Note: the PDK is modified. The flow below ran on IHP SG13G2 with a modified .lib file, in which the cells' delays, pin capacitances and power were randomly rescaled. The results are therefore not those of the original IHP SG13G2. The other PDK files (.lef, .gds, wire RC) are unchanged.

--- config.mk ---
export PLATFORM = ihp-sg13g2
export DESIGN_NAME = regfile_wb_scheduler
export DESIGN_NICKNAME = d
export VERILOG_FILES = /design/src/rtl/regfile_wb_scheduler.sv
export SDC_FILE = /design/constraint.sdc
export NUM_CORES = 1
export LEC_CHECK = 0
export ABC_AREA = 1
export BUFFER_PORTS_ARGS = -buffer_cell sg13g2_buf_2
export CORE_AREA = 18 18 150 153
export CTS_BUF_LIST = sg13g2_buf_2 sg13g2_buf_4 sg13g2_buf_8
export DETAILED_ROUTE_END_ITERATION = 16
export DIE_AREA = 0 0 168 171
export LIB_FILES = /design/modified/sg13g2_stdcell_typ_1p20V_25C.lib
export PLACE_DENSITY = 0.82
export REMOVE_ABC_BUFFERS = 1
export SYNTH_ARGS = -nofsm -noshare
export SYNTH_HDL_FRONTEND = slang
export SYNTH_SLANG_ARGS = --single-unit
--- constraint.sdc ---
create_clock -name clk_i -period 1.6 [get_ports clk_i]
set_input_delay 0.08 -clock clk_i [delete_from_list [all_inputs] [get_ports clk_i]]
set_output_delay 0.08 -clock clk_i [all_outputs]
set_load 0.1 [all_outputs]
--- src/rtl/regfile_wb_scheduler.sv ---
// Writeback arbiter for a single register-file write port shared by ALU and load paths,
// with a pending-write scoreboard that stalls issue on RAW/WAW hazards and a PC-redirect port.
module regfile_wb_scheduler #(
   parameter int DATA_W = 32,
   parameter int ADDR_W = 4,
   parameter int PC_IDX = 15
) (
   input  logic                   clk_i,
   input  logic                   rst_ni,
   input  logic                   alu_valid_i,
   output logic                   alu_ready_o,
   input  logic [ADDR_W-1:0]      alu_addr_i,
   input  logic [DATA_W-1:0]      alu_data_i,
   input  logic                   mem_valid_i,
   output logic                   mem_ready_o,
   input  logic [ADDR_W-1:0]      mem_addr_i,
   input  logic [DATA_W-1:0]      mem_data_i,
   input  logic                   claim_i,
   input  logic [ADDR_W-1:0]      claim_addr_i,
   input  logic                   rs1_en_i,
   input  logic [ADDR_W-1:0]      rs1_addr_i,
   input  logic                   rs2_en_i,
   input  logic [ADDR_W-1:0]      rs2_addr_i,
   output logic                   stall_o,
   output logic                   rf_wr_en_o,
   output logic [ADDR_W-1:0]      rf_wr_addr_o,
   output logic [DATA_W-1:0]      rf_data_o,
   output logic                   pc_wr_en_o,
   output logic [DATA_W-1:0]      pc_data_o,
   output logic [(2**ADDR_W)-1:0] busy_o,
   output logic                   spurious_o
);

   localparam int NREG = 2**ADDR_W;
   localparam logic [ADDR_W-1:0] PC_ADDR = ADDR_W'(PC_IDX);

   // Handshake: a writeback moves on an edge where valid & ready are both high;
   // a requester seeing ready=0 keeps valid, addr and data stable until accepted.
   logic                r_prio;          // 0: ALU holds priority, 1: load path holds priority
   logic [NREG-1:0]     r_busy;
   logic                r_rf_wr_en;
   logic [ADDR_W-1:0]   r_rf_wr_addr;
   logic [DATA_W-1:0]   r_rf_data;
   logic                r_pc_wr_en;
   logic [DATA_W-1:0]   r_pc_data;
   logic                r_spurious;

   logic                w_alu_xfer;
   logic                w_mem_xfer;
   logic                w_xfer;
   logic                w_contest;
   logic [ADDR_W-1:0]   w_wb_addr;
   logic [DATA_W-1:0]   w_wb_data;
   logic                w_wb_is_pc;
   logic                w_stall;
   logic [NREG-1:0]     w_set;
   logic [NREG-1:0]     w_clr;
   logic [NREG-1:0]     w_busy_nxt;

   always_comb begin
      alu_ready_o = alu_valid_i & (~mem_valid_i | ~r_prio);
      mem_ready_o = mem_valid_i & (~alu_valid_i | r_prio);
      w_alu_xfer  = alu_ready_o;
      w_mem_xfer  = mem_ready_o;
      w_xfer      = w_alu_xfer | w_mem_xfer;
      w_contest   = alu_valid_i & mem_valid_i;
      w_wb_addr   = w_alu_xfer ? alu_addr_i : mem_addr_i;
      w_wb_data   = w_alu_xfer ? alu_data_i : mem_data_i;
      w_wb_is_pc  = (w_wb_addr == PC_ADDR);
   end

   // The claim term is the WAW check against a destination already in flight.
   always_comb begin
      w_stall = (rs1_en_i & r_busy[rs1_addr_i])
              | (rs2_en_i & r_busy[rs2_addr_i])
              | (claim_i  & r_busy[claim_addr_i]);
   end

   // Set is applied after clear so a same-edge claim of a retiring register stays busy.
   always_comb begin
      w_set = '0;
      w_clr = '0;
      if (claim_i && !w_stall) w_set[claim_addr_i] = 1'b1;
      if (r_rf_wr_en)          w_clr[r_rf_wr_addr] = 1'b1;
      if (r_pc_wr_en)          w_clr[PC_ADDR]      = 1'b1;
      w_busy_nxt = (r_busy & ~w_clr) | w_set;
   end

   always_ff @(posedge clk_i or negedge rst_ni) begin
      if (!rst_ni) begin
         r_prio       <= 1'b0;
         r_busy       <= '0;
         r_rf_wr_en   <= 1'b0;
         r_rf_wr_addr <= '0;
         r_rf_data    <= '0;
         r_pc_wr_en   <= 1'b0;
         r_pc_data    <= '0;
         r_spurious   <= 1'b0;
      end else begin
         r_busy     <= w_busy_nxt;
         r_rf_wr_en <= w_xfer & ~w_wb_is_pc;
         r_pc_wr_en <= w_xfer & w_wb_is_pc;
         r_spurious <= w_xfer & ~r_busy[w_wb_addr];
         if (w_contest) r_prio <= w_alu_xfer;
         if (w_xfer && !w_wb_is_pc) begin
            r_rf_wr_addr <= w_wb_addr;
            r_rf_data    <= w_wb_data;
         end
         if (w_xfer && w_wb_is_pc) r_pc_data <= w_wb_data;
      end
   end

   always_comb begin
      stall_o      = w_stall;
      rf_wr_en_o   = r_rf_wr_en;
      rf_wr_addr_o = r_rf_wr_addr;
      rf_data_o    = r_rf_data;
      pc_wr_en_o   = r_pc_wr_en;
      pc_data_o    = r_pc_data;
      busy_o       = r_busy;
      spurious_o   = r_spurious;
   end

endmodule

--- ihp-sg13g2_excerpts/config.mk ---
# Some lines of ihp-sg13g2/config.mk
# A value set with ?= is a default, which the design's own settings replace.
export DONT_USE_CELLS += \
sg13g2_lgcp_1 \
sg13g2_sighold \
sg13g2_slgcp_1 \
sg13g2_dfrbp_2
export IO_PLACER_V ?= Metal2
export IO_PLACER_H ?= Metal3
export MIN_ROUTING_LAYER    ?= Metal2
export MAX_ROUTING_LAYER    ?= Metal5
--- ihp-sg13g2_excerpts/tech.lef ---
# Some lines of ihp-sg13g2/lef/sg13g2_tech.lef
LAYER Metal1
  TYPE ROUTING ;
  DIRECTION HORIZONTAL ;
  PITCH 0.42 ;
  WIDTH 0.16 ;
END Metal1
LAYER Metal2
  TYPE ROUTING ;
  DIRECTION VERTICAL ;
  PITCH 0.48 ;
  WIDTH 0.20 ;
END Metal2
LAYER Metal3
  TYPE ROUTING ;
  DIRECTION HORIZONTAL ;
  PITCH 0.42 ;
  WIDTH 0.20 ;
END Metal3
LAYER Metal4
  TYPE ROUTING ;
  DIRECTION VERTICAL ;
  PITCH 0.48 ;
  WIDTH 0.20 ;
END Metal4
LAYER Metal5
  TYPE ROUTING ;
  DIRECTION HORIZONTAL ;
  PITCH 0.42 ;
  WIDTH 0.20 ;
END Metal5
# Some lines of ihp-sg13g2/lef/sg13g2_stdcell.lef
SITE CoreSite
  CLASS CORE ;
  SIZE 0.48 BY 3.78 ;
END CoreSite
--- ihp-sg13g2_excerpts/setRC.tcl ---
# Some lines of ihp-sg13g2/setRC.tcl
# kohm/um and pF/um, for estimates until the routed wires are extracted.
set_layer_rc -layer Metal2 -resistance 2.53519E-03 -capacitance 1.69121E-04
set_layer_rc -layer Metal3 -resistance 1.54329E-03 -capacitance 1.82832E-04
set_layer_rc -layer Metal4 -resistance 6.31424E-04 -capacitance 1.66454E-04
set_layer_rc -layer Metal5 -resistance 6.84051E-04 -capacitance 8.57431E-05
set_wire_rc -signal -resistance 2.07259E-03 -capacitance 1.73072E-04
set_wire_rc -clock -resistance 2.48603E-03 -capacitance 1.44812E-04
--- ihp-sg13g2_excerpts/modified/cells.lib ---
/* modified .lib (not the original values) */
/* Excerpt of the modified library that the flow read. It holds, for a selection of cell families,
   the type with the most total area after synthesis of run 1. Some cells of the worst setup path
   after synthesis of run 1 are included. Delay tables are given for some arcs of that path, cut to
   the rows and columns near its slews and loads. The other tables are samples, cut to their first
   index points. Everything else is left out. */
/* /design/modified/sg13g2_stdcell_typ_1p20V_25C.lib (modified) */
library (sg13g2_stdcell_typ_1p20V_25C) {
  delay_model : table_lookup;
  capacitive_load_unit (1,pf);
  leakage_power_unit : "1pW";
  time_unit : "1ns";
  voltage_unit : "1V";
  input_threshold_pct_fall : 50;
  input_threshold_pct_rise : 50;
  nom_voltage : 1.2;
  output_threshold_pct_fall : 50;
  output_threshold_pct_rise : 50;
  slew_lower_threshold_pct_fall : 20;
  slew_lower_threshold_pct_rise : 20;
  slew_upper_threshold_pct_fall : 80;
  slew_upper_threshold_pct_rise : 80;
  power_lut_template (POWER_7x7ds1) {
    variable_1 : input_transition_time;
    variable_2 : total_output_net_capacitance;
  }
  lu_table_template (TIMING_DELAY_7x7ds1) {
    variable_1 : input_net_transition;
    variable_2 : total_output_net_capacitance;
  }
  power_lut_template (passive_POWER_7x1ds1) {
    variable_1 : input_transition_time;
  }
  cell (sg13g2_a21oi_1) {
    area : 9.072;
    cell_leakage_power : 138.517;
    pin (Y) {
      direction : "output";
      function : "!((A1*A2)+B1)";
      timing () {
        related_pin : "A1";
        timing_sense : negative_unate;
        timing_type : combinational;
        cell_rise (TIMING_DELAY_7x7ds1) {
          index_1 ("0.0186, 0.0966");
          index_2 ("0.001, 0.0234");
          values ( \
            "0.0558231, 0.212657", \
            "0.0864509, 0.251283" \
          );
        }
      }
    }
    pin (A1) {
      direction : "input";
      capacitance : 0.00310434;
    }
    pin (A2) {
      direction : "input";
      capacitance : 0.00314097;
    }
    pin (B1) {
      direction : "input";
      capacitance : 0.00296464;
    }
  }
  cell (sg13g2_buf_2) {
    area : 9.072;
    pin (X) {
      direction : "output";
      function : "A";
      timing () {
        related_pin : "A";
        timing_sense : positive_unate;
        timing_type : combinational;
        cell_fall (TIMING_DELAY_7x7ds1) {
          index_1 ("0.0186, 0.0966");
          index_2 ("0.001, 0.0468");
          values ( \
            "0.0634896, 0.127471", \
            "0.101222, 0.166555" \
          );
        }
      }
    }
    pin (A) {
      direction : "input";
      capacitance : 0.00340504;
    }
  }
  cell (sg13g2_buf_8) {
    area : 23.5872;
    cell_leakage_power : 1371.53;
    pin (X) {
      direction : "output";
      function : "A";
    }
    pin (A) {
      direction : "input";
      capacitance : 0.0111355;
    }
  }
  cell (sg13g2_dfrbpq_1) {
    area : 48.9888;
    cell_leakage_power : 1000.61;
    pin (Q) {
      direction : "output";
      function : "IQ";
      timing () {
        related_pin : "CLK";
        timing_sense : non_unate;
        timing_type : rising_edge;
        cell_rise (TIMING_DELAY_7x7ds1) {
          index_1 ("0.0186, 0.0966");
          index_2 ("0.0648, 0.108, 0.18, 0.3");
          values ( \
            "0.319905, 0.43347, 0.622688, 0.937906", \
            "0.355914, 0.469554, 0.658892, 0.974728" \
          );
        }
      }
    }
    pin (CLK) {
      direction : "input";
      capacitance : 0.00254811;
      internal_power () {
        rise_power (passive_POWER_7x1ds1) {
          index_1 ("0.0186, 0.0966, 0.174");
          values ( \
            "0.0110468, 0.0106605, 0.0106869" \
          );
        }
      }
    }
    pin (D) {
      direction : "input";
      capacitance : 0.00130605;
    }
    pin (RESET_B) {
      direction : "input";
      capacitance : 0.00467973;
    }
    ff (IQ,IQN) {
      clear : "RESET_B'";
      clocked_on : "CLK";
      next_state : "D";
    }
  }
  cell (sg13g2_inv_1) {
    area : 5.4432;
    cell_leakage_power : 102.065;
    pin (Y) {
      direction : "output";
      function : "!(A)";
      timing () {
        related_pin : "A";
        timing_sense : negative_unate;
        timing_type : combinational;
        cell_rise (TIMING_DELAY_7x7ds1) {
          index_1 ("0.0186, 0.0966, 0.174");
          index_2 ("0.0648, 0.108, 0.18");
          values ( \
            "0.153627, 0.245557, 0.398993", \
            "0.187842, 0.279855, 0.433932", \
            "0.220184, 0.312508, 0.465788" \
          );
        }
      }
    }
    pin (A) {
      direction : "input";
      capacitance : 0.0025807;
    }
  }
  cell (sg13g2_mux2_1) {
    area : 18.144;
    cell_leakage_power : 236.485;
    pin (X) {
      direction : "output";
      function : "(!S*A0)+(S*A1)";
      timing () {
        related_pin : "A0";
        timing_sense : positive_unate;
        timing_type : combinational;
        cell_rise (TIMING_DELAY_7x7ds1) {
          index_1 ("0.0186, 0.0966");
          index_2 ("0.001, 0.0234");
          values ( \
            "0.0816506, 0.154637", \
            "0.118354, 0.191684" \
          );
        }
      }
    }
    pin (A0) {
      direction : "input";
      capacitance : 0.00239127;
    }
    pin (A1) {
      direction : "input";
      capacitance : 0.00248076;
    }
    pin (S) {
      direction : "input";
      capacitance : 0.00434327;
    }
  }
  cell (sg13g2_nand2_1) {
    area : 7.2576;
    cell_leakage_power : 120.243;
    pin (Y) {
      direction : "output";
      function : "!(A*B)";
      timing () {
        related_pin : "A";
        timing_sense : negative_unate;
        timing_type : combinational;
        cell_fall (TIMING_DELAY_7x7ds1) {
          index_1 ("0.0186, 0.0966");
          index_2 ("0.001, 0.0234");
          values ( \
            "0.0229135, 0.0943479", \
            "0.0402277, 0.125855" \
          );
        }
      }
      timing () {
        related_pin : "B";
        timing_sense : negative_unate;
        timing_type : combinational;
        cell_rise (TIMING_DELAY_7x7ds1) {
          index_1 ("0.0186, 0.0966");
          index_2 ("0.001, 0.0234");
          values ( \
            "0.0201241, 0.0685801", \
            "0.0396998, 0.101439" \
          );
        }
      }
      internal_power () {
        related_pin : "B";
        rise_power (POWER_7x7ds1) {
          index_1 ("0.0186, 0.0966");
          index_2 ("0.001, 0.0234");
          values ( \
            "0.00184142, 0.0019807", \
            "0.00169741, 0.0018522" \
          );
        }
      }
    }
    pin (A) {
      direction : "input";
      capacitance : 0.00297251;
    }
    pin (B) {
      direction : "input";
      capacitance : 0.00306746;
    }
  }
  cell (sg13g2_nand3_1) {
    area : 9.072;
    pin (Y) {
      direction : "output";
      function : "!(A*B*C)";
      timing () {
        related_pin : "B";
        timing_sense : negative_unate;
        timing_type : combinational;
        cell_fall (TIMING_DELAY_7x7ds1) {
          index_1 ("0.174, 0.3294, 0.6408, 1.263");
          index_2 ("0.001, 0.0234, 0.039");
          values ( \
            "0.073292, 0.193504, 0.265782", \
            "0.0908519, 0.234481, 0.31237", \
            "0.115184, 0.300724, 0.3911", \
            "0.150351, 0.399585, 0.513328" \
          );
        }
      }
    }
    pin (A) {
      direction : "input";
      capacitance : 0.00296616;
    }
    pin (B) {
      direction : "input";
      capacitance : 0.00309977;
    }
    pin (C) {
      direction : "input";
      capacitance : 0.00306855;
    }
  }
  cell (sg13g2_nor2_1) {
    area : 7.2576;
    cell_leakage_power : 140.141;
    pin (Y) {
      direction : "output";
      function : "!(A+B)";
    }
    pin (A) {
      direction : "input";
      capacitance : 0.00361841;
    }
    pin (B) {
      direction : "input";
      capacitance : 0.00347368;
    }
  }
  cell (sg13g2_nor2b_1) {
    area : 9.072;
    pin (Y) {
      direction : "output";
      function : "!(A+!B_N)";
      timing () {
        related_pin : "B_N";
        timing_sense : positive_unate;
        timing_type : combinational;
        cell_fall (TIMING_DELAY_7x7ds1) {
          index_1 ("0.0186, 0.0966, 0.174");
          index_2 ("0.001, 0.0234, 0.039");
          values ( \
            "0.0489108, 0.0937228, 0.122769", \
            "0.0766288, 0.122421, 0.151532", \
            "0.0938348, 0.140441, 0.169607" \
          );
        }
      }
    }
    pin (A) {
      direction : "input";
      capacitance : 0.00347894;
    }
    pin (B_N) {
      direction : "input";
      capacitance : 0.00269646;
    }
  }
  cell (sg13g2_o21ai_1) {
    area : 9.072;
    cell_leakage_power : 144.37;
    pin (Y) {
      direction : "output";
      function : "!((A1+A2)*B1)";
      timing () {
        related_pin : "A1";
        timing_sense : negative_unate;
        timing_type : combinational;
        cell_rise (TIMING_DELAY_7x7ds1) {
          index_1 ("0.0186, 0.0966");
          index_2 ("0.001, 0.0234, 0.039");
          values ( \
            "0.0648363, 0.216918, 0.321054", \
            "0.0924879, 0.248351, 0.352762" \
          );
        }
      }
      internal_power () {
        related_pin : "B1";
        rise_power (POWER_7x7ds1) {
          index_1 ("0.0186, 0.0966, 0.174");
          index_2 ("0.001, 0.0234, 0.039");
          values ( \
            "0.00167436, 0.0021821, 0.00217457", \
            "0.00152273, 0.00194875, 0.00198728", \
            "0.00166932, 0.00180573, 0.00194054" \
          );
        }
      }
    }
    pin (A1) {
      direction : "input";
      capacitance : 0.00337155;
    }
    pin (A2) {
      direction : "input";
      capacitance : 0.0033406;
    }
    pin (B1) {
      direction : "input";
      capacitance : 0.00320963;
    }
  }
}
Results with the modified .lib:
---- Yosys cells after proc, flatten, opt, wreduce, memory -nomap -nowiden ----
Cells that the tools add are included.
word-level totals
  register bits after elaboration ......... 88
  input port bits ......................... 91
  word-level logic and storage cells ...... 62
cells by class
  order comparisons ....................... 7
  equal/unequal tests ..................... 1
  mux-type cells .......................... 17
  bitwise operators ....................... 22
  reduce and logical (&&, ||, !) cells .... 7
operator list
  operator                                                                count
  16-bit 2-to-1 mux                                                       2
  32-bit 2-to-1 mux                                                       1
  4-bit by 5-bit < comparator with 1-bit output (second input constant)   5
  16-bit bitwise AND                                                      1
  1-bit binary-select mux with 4-bit select                               4
  16-bit NOT                                                              1
  16-bit OR                                                               1
  1-bit bitwise AND                                                       9
  1-bit demux with 4-bit select                                           2
  4-bit by 1-bit >= comparator with 1-bit output (second input constant)  2
  1-bit 2-to-1 mux                                                        7
  1-bit logical AND                                                       5
  1-bit NOT                                                               5
  1-bit OR                                                                5
  4-bit equality test (second input constant)                             1
  4-bit 2-to-1 mux                                                        1
  1-bit zero test                                                         2

---- Logic depth before layout (Yosys ltp) ----
Gate-level depths: netlist of run 1.
  depth in word-level cells ............... 9
  gate-level depth with buffers ........... 16

---- Worst setup path before layout of run 1 ----
OpenSTA, ideal clock, no wires.
  path type ............................... reg-to-output
  start ................................... register r_busy[6] (netlist: busy_o[6])
  end ..................................... output stall_o
  arrival ................................. 1285 ps
  setup slack ............................. 235 ps
  cell stages (with the launch flop) ...... 14
  buffers on the path ..................... 2
  cells stage by stage .................... dfrbpq_1 -> nand3_1 -> nand2_1 -> inv_1 -> nand2_1 -> nand2_1 -> nand2_1 -> inv_1 -> nand2_1 -> nand2_1 -> nor2b_1 -> buf_2 -> buf_2 -> inv_1
between the ends
  cells in the longest elaborated chain, start to end .. 5
ends and longest elaborated chain
  what                                                          RTL line  RTL
  start, declared                                               40        logic [NREG-1:0] r_busy;
  start signal, assigned                                        100       r_busy <= w_busy_nxt;
  1-bit binary-select mux with 4-bit select (on tied branches)  74, 75
  1-bit 2-to-1 mux (on tied branches)                           74, 75
  1-bit bitwise AND (on tied branches)                          74, 75
  1-bit OR                                                      75        | (rs2_en_i & r_busy[rs2_addr_i])
  1-bit OR *                                                    76        | (claim_i & r_busy[claim_addr_i]);
  end, declared                                                 24        output logic stall_o,
Mark *: on every way between the ends. The rest lies on a longest branch, timed or not. The select of a mux whose other input is x is not followed.

---- Worst setup path in the final report of run 1 ----
  start ................................... register r_prio
  end ..................................... register r_spurious (netlist: spurious_o)
between the ends
  cells in the longest elaborated chain, start to end .. 8
ends and longest elaborated chain
  what                                       RTL line  RTL
  start, declared                            39        logic r_prio;
  start signal, assigned                     104       if (w_contest) r_prio <= w_alu_xfer;
  1-bit NOT                                  61        alu_ready_o = alu_valid_i & (~mem_valid_i | ~r_prio);
  1-bit OR                                   61
  1-bit bitwise AND                          61
  4-bit 2-to-1 mux                           67        w_wb_addr = w_alu_xfer ? alu_addr_i : mem_addr_i;
  1-bit binary-select mux with 4-bit select  103       r_spurious <= w_xfer & ~r_busy[w_wb_addr];
  1-bit 2-to-1 mux (implied by the code)     103
  1-bit NOT                                  103
  1-bit bitwise AND *                        103
  end signal, assigned                       103
  end, declared                              46        logic r_spurious;
Marked as above.
A chain may end at the register's enable or synchronous reset.

---- Cells and area after synthesis of run 1, for the excerpt's cell types ----
instances and area
  cell                           count  total area (um2)
  dfrbpq_1                       88     4311.0
  nand2_1                        181    1313.6
  o21ai_1                        91     825.6
  inv_1                          107    582.4
  mux2_1                         32     580.6
  nand3_1                        58     526.2
  buf_8                          13     306.6
  nor2_1                         30     217.7
  buf_2                          7      63.5
  nor2b_1                        2      18.1
  a21oi_1                        1      9.1
  types not in the excerpt (10)  23     264.9
  total                          633    9019.4

---- Cell delays on the worst setup path before layout of run 1 ----
OpenSTA, ideal clock, no wires.
launch
  path type ............................... reg-to-output
  launch clock arrival .................... 0.0000 ns
arcs
  cell      timing arc  edge in and out  input slew (ns)  output load (pF)  cell delay (ns)
  dfrbpq_1  CLK to Q    rise to rise     0.0000           0.1152            0.4438
  nand3_1   B to Y      rise to fall     0.4478           0.0030            0.1140
  nand2_1   B to Y      fall to rise     0.0792           0.0026            0.0396
  inv_1     A to Y      rise to fall     0.0278           0.0030            0.0208
  nand2_1   B to Y      fall to rise     0.0136           0.0030            0.0232
  nand2_1   A to Y      rise to fall     0.0187           0.0030            0.0291
  nand2_1   B to Y      fall to rise     0.0253           0.0026            0.0254
  inv_1     A to Y      rise to fall     0.0193           0.0030            0.0190
  nand2_1   B to Y      fall to rise     0.0124           0.0030            0.0228
  nand2_1   A to Y      rise to fall     0.0185           0.0027            0.0282
  nor2b_1   B_N to Y    fall to fall     0.0298           0.0034            0.0576
  buf_2     A to X      fall to fall     0.0208           0.0238            0.0965
  buf_2     A to X      fall to fall     0.0508           0.0289            0.1184
  inv_1     A to Y      fall to rise     0.0590           0.1000            0.2463
end of the path
  arrival ................................. 1.2847 ns
  required time ........................... 1.5200 ns
  setup slack ............................. 0.2353 ns

Results with the modified .lib:
==> key figures, run 1 <==
Run status
  • Outcome: finished with violations
  • Failing checks: max-fanout violations

Worst setup path
  • Worst-path maximum fanout: 7
  • Setup CP Type: reg2reg
  • Critical path's slowest cell: dlygate4sd3_1
  • Worst path most repeated cell: nand2_1
  • Endpoint type of the worst setup path: flip-flop
  • Worst Path Required: 1880 ps
  • CP max stage delay: 400 ps
  • Element type at the critical path start: flip-flop
  • CP bufs+invs: 3
  • CP cell instances: nand2_1 -> nand2_2 -> buf_1 -> o21ai_1 -> nor2_1 -> dlygate4sd3_1 -> nand2_1 -> nand2_1 -> dlygate4sd3_1
  • CP arrival: 1820 ps
  • Crit-path leading delay family: buffers and inverters

Layout
  • Sequential cell area: about 0.0043 mm²
  • Post-Route Utilization: 70.4%
  • Diode count: 0
  • Multi-input gate area: 0.00365 mm²
  • Share of post-route cells with drive strength above 1: 22.6%
  • Synth-to-layout area growth: 35.9%
  • Commonest non-fill, non-tap cells in the layout: 188 x buf_2, 181 x nand2_1, 115 x inv_1, 91 x o21ai_1, 88 x dfrbpq_1
  • Most common cell after layout, fill and taps aside: buf_2
  • Fillers: 760
  • Post-layout net count: 1024

Die
  • Die height: 171 µm
  • Die X: between 150 and 200 µm
  • Initial Util: 51.8%
  • Num rows: 35
  • Tap cells: 0
  • Core area: 0.0174 mm²
  • Num ports: 181
  • Die area: 0.0287 mm²

Global routing
  • First-pass GRT wire length: 38.2 mm
  • Antenna violations before repair: 0
  • Number of global-route vias before repair: 5335
  • Gr usage total: a little under an eighth
  • GR Overflow Total: 0
  • Largest net degree at the start of global routing: 17

Clock network
  • CTS sink cnt: 88
  • Clock transition at path regs: 40 ps
  • Worst-Skew Late Latency: 390 ps
  • Total CTS buffers: 17
  • H-tree levels: 4
  • CTS tree: done
  • CTS root buf: buf_4
  • CTS Buffer Depth: 2

Synthesis
  • Mux share of post-synthesis cell area: approximately 6.4%
  • Mapped Cells: 633
  • Cell area after synthesis: 0.00902 mm²
  • Netlist cell types: 21
  • Synthesis-stage register bit count: 88
  • Synthesized-area fraction occupied by and/or/nand/nor cells: 24.7%
  • Compound-Gate Fraction of Synth Area: 9.25%
  • Mapped Avg Cell Area: ~14 µm²
  • Xor-xnor portion of the synthesized cell area: 0%
  • Register area share after synthesis: a little under half
  • Synth warn: 1
  • Largest family of logic cells by synthesized area: simple AND/OR/NAND/NOR gates

Routing
  • Post-route ant nets: 0
  • Residual DRC count: 0
  • Via density per instance: 5.92
  • Final WL: 25.5 mm
  • Via count: 5561
  • Initial DRC count: 361
  • Router iterations before antenna repair: 4
  • DR WL/cell: 27.2 µm

Timing
  • Min setup slack post-route: between 60 and 70 ps
  • Final worst path period share: 96.1%
  • Final hold vios: 0
  • Final setup viols: 0
  • Max-fanout violation count: 1
  • Worst slew pin tran: 245 ps
  • F_max: 650 MHz
  • RSZ-0062 raised after global routing: true
  • Fin crit period: 1540 ps
  • Max-slew headroom: approximately nine tenths
  • Clock Skew: 4.82 ps
  • Fin. max-slew vios: 0

Placement
  • DPL Wire Length: around 17 mm
  • GP Congestion: 0.603
  • Port bufs: 180
  • Setup WS pre-CTS: 231 ps

Power
  • Peak VDD IR: approximately 10000 µV
  • Leakage power total: 796 nW
  • Pwr/cell area: ~780 mW/mm²

Job
  • Max-cap violation count: 0

Worst hold path
  • HP Class: in2reg
## flip-flops by register name, indices dropped and copies added (netlist names)
name and flops:
rf_wr_addr_o 4, rf_wr_en_o 1, pc_wr_en_o 1, spurious_o 1, busy_o 16, r_prio 1, pc_data_o 32, rf_data_o 32
## per-layer routing
layer | global-route usage (%) | routed length, µm | vias up | part of all wire (%)
Metal2 | 31.4 | 12700 | 2556 | 50
Metal1 | - | - | 2671 | -
Metal4 | 0.830 | 1840 | 7 | 7.2
Metal5 | 0 | 83 | - | 0.33
Metal3 | 17.6 | 10900 | 327 | 43
## path summary, 6_finish.rpt
| check | slack, ps | depth (start not counted) | to | startpoint |
|---|---|---|---|---|
| min in group asynchronous | 270 | 2 | pc_data_o[14] | rst_ni |
| worst min-delay path | 20 | 5 | rf_wr_addr_o[3] | alu_addr_i[3] |
| max in group asynchronous | 750 | 4 | pc_data_o[13] | rst_ni |
| worst min register to register | 280 | 2 | rf_data_o[5] | rf_data_o[5] |
| worst max-delay path | 60 | 9 | spurious_o | r_prio |
| worst max register to register | 60 | 9 | spurious_o | r_prio |
## repair_timing
| action | in CTS | in global routing |
|---|---|---|
| setup buffers | 0 | 0 |
| setup endpoints to repair | 1 | 4 |
| resized for setup | 2 | 4 |
| hold buffers | 72 | 0 |
| hold endpoints to repair | 76 | 0 |
## worst min-delay path: stages
cell	delay (ps)
buf_2	50
o21ai_1	70
inv_1	40
nor2_1	40
a21oi_1	50
## metrics by stage
step	TNS, ps	power (mW)	cell area (µm²)	std cells	hold WS (ps)
global route	-31.9	9.92	12300	939	5.94
detailed placement	0	8.20	10600	842	266
global placement	0	8.14	10600	842	262
CTS	0	9.51	12200	939	1.27
floorplan	-8550	7.21	8550	606	161
finish	0	9.56	12300	939	21.5
## cell usage after synthesis
library cell	instances	area (µm²)
nand2b_1	10	90.7
mux2_1	32	581
buf_8	13	307
nand3b_1	1	12.7
nand3_1	58	526
nor2b_1	2	18.1
dfrbpq_1	88	4310
o21ai_1	91	826
nor2_1	30	218
inv_8	1	18.1
nand2b_2	1	14.5
buf_1	5	36.3
buf_4	1	14.5
nand4_1	1	10.9
a21oi_1	1	9.07
nor2_2	1	10.9
nand2_1	181	1310
nand2_2	1	10.9
buf_16	1	45.4
inv_1	107	582
buf_2	7	63.5
## cell type report
type | instances | share of cell area, %
clock buffers | 17 | 3.20
flip-flops and latches | 88 | 35.2
clock inverters | 8 | 0.355
multi-input cells | 410 | 29.7
inverters | 108 | 4.90
repair buffers | 308 | 26.6
## kinds of logic (layout without fill, tap and decap cells)
logic type	Yosys count	count (layout)
AND/OR/NAND/NOR	286	286
buffers and inverters	135	441
AO/OA/AOI/OAI	92	92
flip-flops	88	88
multiplexers	32	32
## power by group
group          internal, mW  switching [mW]
Sequential             3.84           0.462
Combinational         0.842            3.22
Clock                 0.617           0.576
(Power assumes the default switching activity.)
==> inputs of run 2 (changes only) <==
--- a/config.mk
+++ b/config.mk
@@ -7,12 +7,11 @@
 export LEC_CHECK = 0
 export ABC_AREA = 1
 export BUFFER_PORTS_ARGS = -buffer_cell sg13g2_buf_2
-export CORE_AREA = 18 18 150 153
+export CORE_AREA = 18 18 170 173
 export CTS_BUF_LIST = sg13g2_buf_2 sg13g2_buf_4 sg13g2_buf_8
 export DETAILED_ROUTE_END_ITERATION = 16
-export DIE_AREA = 0 0 168 171
+export DIE_AREA = 0 0 188 191
 export LIB_FILES = /design/modified/sg13g2_stdcell_typ_1p20V_25C.lib
-export PLACE_DENSITY = 0.82
 export REMOVE_ABC_BUFFERS = 1
 export SYNTH_ARGS = -nofsm -noshare
 export SYNTH_HDL_FRONTEND = slang
Results with the modified .lib:
==> key figures, run 2 (synthesis results as in run 1) <==
Run status
  • Outcome: finished with violations
  • Failing checks: max-fanout violations

Die
  • Core area: 0.0229 mm²
  • Die area: 0.0359 mm²
  • Initial Util: 39.3%
  • Die X: roughly 190 µm
  • Die height: 191 µm
  • Num ports: 181
  • Num rows: 40
  • Tap cells: 0

Job
  • Max-cap violation count: 0

Clock network
  • CTS root buf: buf_8
  • Clock transition at path regs: 30 ps
  • H-tree levels: 4
  • CTS Buffer Depth: 2
  • Post-CTS Setup Inserts: 0
  • CTS tree: done
  • Worst-Skew Late Latency: 260 ps
  • Total CTS buffers: 17
  • CTS sink cnt: 88

Placement
  • Port bufs: 180
  • DPL Wire Length: 17.3 mm
  • Setup WS pre-CTS: 29.0 ps
  • DP Area: around 0.011 mm²
  • GP Congestion: 0.577

Routing
  • Final WL: 21.0 mm
  • Residual DRC count: 0
  • Via count: about 4600
  • Router iterations before antenna repair: 4
  • Initial DRC count: approximately 250
  • DR WL/cell: 24.2 µm
  • Post-route ant nets: 0
  • Via density per instance: between 5 and 6

Timing
  • Fin. max-slew vios: 0
  • Max-slew headroom: 90.1%
  • Max-fanout violation count: 1
  • Final hold vios: 0
  • Worst slew pin tran: 248 ps
  • Fin crit period: 1460 ps
  • RSZ-0062 raised after global routing: false
  • Final setup TNS: 0 ps
  • Min setup slack post-route: 138 ps
  • F_max: 684 MHz
  • Clock Skew: 7.77 ps
  • Final setup viols: 0
  • Final worst path period share: 91.4%

Power
  • Pwr/cell area: 841 mW/mm²
  • Register share of total power: a little under half
  • Peak VDD IR: between 20000 and 25000 µV
  • Leakage power total: 1490 nW
  • Psw: 4.13 mW
  • Power share of the clock group: 12.8%
  • Sw Share: 44.2%
  • Internal power: around 5.2 mW
  • Combinational Power Share: 41.4%

Worst setup path
  • Setup CP Type: reg2reg
  • Worst Path Required: 1740 ps
  • Critical path's slowest cell: dfrbpq_1
  • Endpoint type of the worst setup path: flip-flop
  • CP max stage delay: ~180 ps
  • Element type at the critical path start: flip-flop
  • Worst-path maximum fanout: 8
  • CP arrival: 1600 ps
  • CP cell instances: nand2_1 -> nand2_2 -> buf_1 -> nand2b_1 -> o21ai_1 -> nor2_1 -> nand3_1 -> nor2_2 -> buf_8 -> buf_2 -> buf_1 -> nand2_1 -> o21ai_1

Worst hold path
  • HP Class: in2reg

Global routing
  • Gr usage total: 7.84%
  • Number of global-route vias before repair: 4770
  • First-pass GRT wire length: between 30 and 40 mm
  • GR Overflow Total: 0
  • Largest net degree at the start of global routing: 17
  • Antenna violations before repair: 0

Layout
  • Most common cell after layout, fill and taps aside: buf_2
  • Synth-to-layout area growth: 23.2%
  • Post-layout net count: approximately 960
  • Fillers: 1398
  • Share of post-route cells with drive strength above 1: 24.4%
  • Design Area, Final: around 0.011 mm²
  • Commonest non-fill, non-tap cells in the layout: 189 x buf_2, 181 x nand2_1, 115 x inv_1, 91 x o21ai_1, 88 x dfrbpq_1
  • Diode count: 0
## run 2: worst paths after layout
path / depth (start not counted) / slack, ps / startpoint / endpoint
max: 13 / 140 / r_prio / pc_data_o[20]
min: 3 / 50 / alu_valid_i / r_prio
max reg2reg: 13 / 140 / r_prio / pc_data_o[20]
min reg2reg: 2 / 270 / pc_data_o[30] / pc_data_o[30]
max in group asynchronous: 3 / 1020 / rst_ni / pc_data_o[14]
min in group asynchronous: 1 / 70 / rst_ni / pc_data_o[9]
## run 2: power by group through the flow
stage / registers [mW] / logic, mW / clock network [mW]
3_5_place_dp: 4.30 / 3.88 / 0
5_1_grt: 4.35 / 4.07 / 1.31
2_1_floorplan: 6.39 / 0.828 / 0
3_3_place_gp: 4.30 / 3.87 / 0
4_1_cts: 4.28 / 3.89 / 1.23
6_report: 4.28 / 3.87 / 1.20
## run 2: layout make-up
cell class	count	area, µm²	share of cell area [%]
Sequential cell	88	4310	38.8
Clock inverter	8	43.5	0.392
Timing Repair Buffer	239	2110	19.0
Clock buffer	17	401	3.61
Multi-Input combinational cell	410	3640	32.8
Inverter	108	601	5.41
## run 2: repair_timing
action | CTS | global route
hold endpoints to repair | 2 | 0
endpoints found under the setup margin | 0 | 19
resized for setup | 0 | 6
hold buffers | 1 | 0
## run 2: stage by stage
stage	hold slack [ps]	power (mW)	utilization (%)	cells
final	46.3	9.35	48.4	870
after global routing	38.5	9.73	48.4	870
after CTS	32.9	9.40	48.4	870
after detailed placement	268	8.18	46.4	844
after global placement	265	8.18	46.3	842
after floorplan	161	7.21	-	606
## run 2: routing by layer
metal | vias up | track usage [%] | wire length, µm
Metal3 | 45 | 14.0 | 10600
Metal2 | 2022 | 17.8 | 10100
Metal1 | 2519 | - | -
Metal4 | 0 | 0 | 368
Metal5 | - | 0 | 0
## run 2: critical path: cells and delay by family (launching register included)
kind,cells,cell delay [ps]
compound gates,2,110
flops,1,180
simple gates,7,510
buf+inv,4,540
==> inputs of run 3 (changes only) <==
--- a/config.mk
+++ b/config.mk
@@ -5,13 +5,13 @@
 export SDC_FILE = /design/constraint.sdc
 export NUM_CORES = 1
 export LEC_CHECK = 0
-export ABC_AREA = 1
 export BUFFER_PORTS_ARGS = -buffer_cell sg13g2_buf_2
-export CORE_AREA = 18 18 170 173
+export CORE_AREA = 18 18 164 167
 export CTS_BUF_LIST = sg13g2_buf_2 sg13g2_buf_4 sg13g2_buf_8
 export DETAILED_ROUTE_END_ITERATION = 16
-export DIE_AREA = 0 0 188 191
+export DIE_AREA = 0 0 182 185
 export LIB_FILES = /design/modified/sg13g2_stdcell_typ_1p20V_25C.lib
+export PLACE_DENSITY = 0.65
 export REMOVE_ABC_BUFFERS = 1
 export SYNTH_ARGS = -nofsm -noshare
 export SYNTH_HDL_FRONTEND = slang
Results with the modified .lib:
==> key figures, run 3 <==
Global routing
  • Antenna violations before repair: 0
  • GR Overflow Total: 0
  • Number of global-route vias before repair: 3897
  • Gr usage total: approximately 7.7%
  • Largest net degree at the start of global routing: 17
  • First-pass GRT wire length: about 29 mm

Routing
  • DR WL/cell: roughly 33 µm
  • Residual DRC count: 0
  • Router iterations before antenna repair: 4
  • Via density per instance: 6.08
  • Final WL: 19.5 mm
  • Initial DRC count: 214
  • Via count: 3603
  • Post-route ant nets: 0

Timing
  • Final setup viols: 0
  • Fin crit period: 1510 ps
  • Max-slew headroom: 90.3%
  • Final worst path period share: 94.1%
  • Final hold vios: 0
  • Fin Hold WS: 37.2 ps
  • Min setup slack post-route: approximately 94 ps
  • Fin. max-slew vios: 0
  • Clock Skew: 3.38 ps
  • Max-fanout violation count: 1
  • Worst slew pin tran: approximately 240 ps
  • RSZ-0062 raised after global routing: false
  • F_max: 664 MHz

Clock network
  • CTS tree: done
  • CTS root buf: buf_8
  • Total CTS buffers: 17
  • CTS Buffer Depth: 2
  • Worst-Skew Late Latency: 260 ps
  • H-tree levels: 4
  • Hold_buf cts: 0
  • CTS sink cnt: 88
  • Clock transition at path regs: about 30 ps

Run status
  • Outcome: finished with violations
  • Failing checks: max-fanout violations

Placement
  • Port bufs: 180
  • DPL Wire Length: 16.0 mm
  • GP Congestion: 0.596
  • Setup WS pre-CTS: 149 ps

Synthesis
  • Register area share after synthesis: 51.9%
  • Mapped Cells: roughly 360
  • Synth top area cells: dfrbpq_1 52%, mux2_1 22%, mux4_1 7.3%, o21ai_1 4.1%, nand2_1 1.7%
  • Mapped Avg Cell Area: 23.1 µm²
  • Post-synth top area share: about 52%
  • Cell with the most instances after synthesis: mux2_1
  • Synthesis-stage register bit count: 88
  • Synth warn: 1
  • Netlist cell types: 30
  • Cell area after synthesis: 0.00831 mm²
  • Top_reg_cell synth: dfrbpq_1
  • Dominant cell type by area after synthesis: dfrbpq_1
  • Post-synth top cells: 101 x mux2_1, 88 x dfrbpq_1, 38 x o21ai_1

Die
  • Num ports: 181
  • Num rows: 39
  • Die height: 185 µm
  • Initial Util: 38.7%
  • Core area: 0.0214 mm²
  • Die X: 182 µm
  • Tap cells: 0
  • Die area: 0.0337 mm²

Layout
  • Synth-to-layout area growth: 25.7%
  • Post-layout net count: 678
  • Diode count: 0
  • Commonest non-fill, non-tap cells in the layout: 183 x buf_2, 101 x mux2_1, 88 x dfrbpq_1, 38 x o21ai_1, 38 x buf_1
  • Share of post-route cells with drive strength above 1: a little over a third
  • Most common cell after layout, fill and taps aside: buf_2

Worst setup path
  • Setup CP Type: reg2out
  • Element type at the critical path start: flip-flop
  • Critical path's slowest cell: dfrbpq_1
  • CP bufs+invs: 1
  • Endpoint type of the worst setup path: primary output
  • Worst-path maximum fanout: 6
  • CP arrival: ~1400 ps
  • CP cell instances: mux4_1 -> mux2_1 -> a221oi_1 -> nand3_1 -> buf_2
  • CP max stage delay: 240 ps
  • Crit-path leading delay family: multiplexers
  • Worst Path Required: 1520 ps

Power
  • Pwr/cell area: just under 1000 mW/mm²
  • Leakage power total: about 1400 nW
  • Power Total: slightly above 10 mW
  • Peak VDD IR: about 6200 µV

Worst hold path
  • HP Class: in2reg

Job
  • Max-cap violation count: 0
[run 3: cell count changes after synthesis, moves of 14 or more]
cell / previous run / this run
inv_1: 107 / 3
nand2_1: 181 / 20
o21ai_1: 91 / 38
nor2_1: 30 / 16
mux4_1: 0 / 16
mux2_1: 32 / 101
nand3_1: 58 / 12
[run 3: final cells by class]
cell class	instances	area (µm²)
Timing Repair Buffer	227	2040
Inverter	5	34.5
Multi-Input combinational cell	248	3610
Clock inverter	8	43.5
Clock buffer	17	401
Fill cell	1228	11000
Sequential cell	88	4310
[run 3: what timing repair did]
action | 4_1_cts | 5_1_grt
setup buffers | 0 | 1
gates resized for setup | 0 | 0
endpoints found under the setup margin | 0 | 1
[run 3: final timing paths]
path	startpoint	endpoint	slack, ps	cells past startpoint
max	busy_o[3]	stall_o	90	5
min	mem_valid_i	r_prio	40	3
max reg2reg	busy_o[3]	busy_o[9]	120	7
min reg2reg	r_prio	r_prio	290	1
max in group asynchronous	rst_ni	pc_data_o[10]	990	3
min in group asynchronous	rst_ni	rf_data_o[14]	170	2
[run 3: power by group]
group | internal [mW] | switching [mW]
Sequential | 4.03 | 0.367
Combinational | 1.14 | 3.65
Clock | 0.626 | 0.553
Total | 5.79 | 4.57
[run 3: cells by family (layout without fill, tap and decap cells)]
family,Yosys count,count (layout),share of synthesized area [%]
buf+inv,23,257,4.63
simple gates,81,81,8.30
xor+xnor,1,1,0.175
flops,88,88,51.9
mux,117,117,29.4
compound gates,49,49,5.61
[run 3: routing by layer]
metal / up-vias / wire (µm) / part of all wire, % / global-route usage [%]
Metal5: - / 0 / 0 / 0
Metal1: 1866 / - / - / -
Metal3: 87 / 9380 / 48 / 12.9
Metal4: 0 / 483 / 2.5 / 0
Metal2: 1650 / 9620 / 49 / 18.5
[run 3: worst min-delay path, cell delays in order]
cell     delay, ps
buf_2           90
nand2_1         40
xnor2_1         50
[run 3: stage by stage]
| step | setup TNS (ps) | cells | util, % | instance area [µm²] |
|---|---|---|---|---|
| 2_1_floorplan | -1330 | 341 | - | 7960 |
| 6_report | 0 | 593 | 48.7 | 10400 |
| 3_3_place_gp | 0 | 567 | 46.6 | 9990 |
| 4_1_cts | 0 | 592 | 48.7 | 10400 |
| 3_5_place_dp | 0 | 567 | 46.6 | 9990 |
| 5_1_grt | 0 | 593 | 48.7 | 10400 |
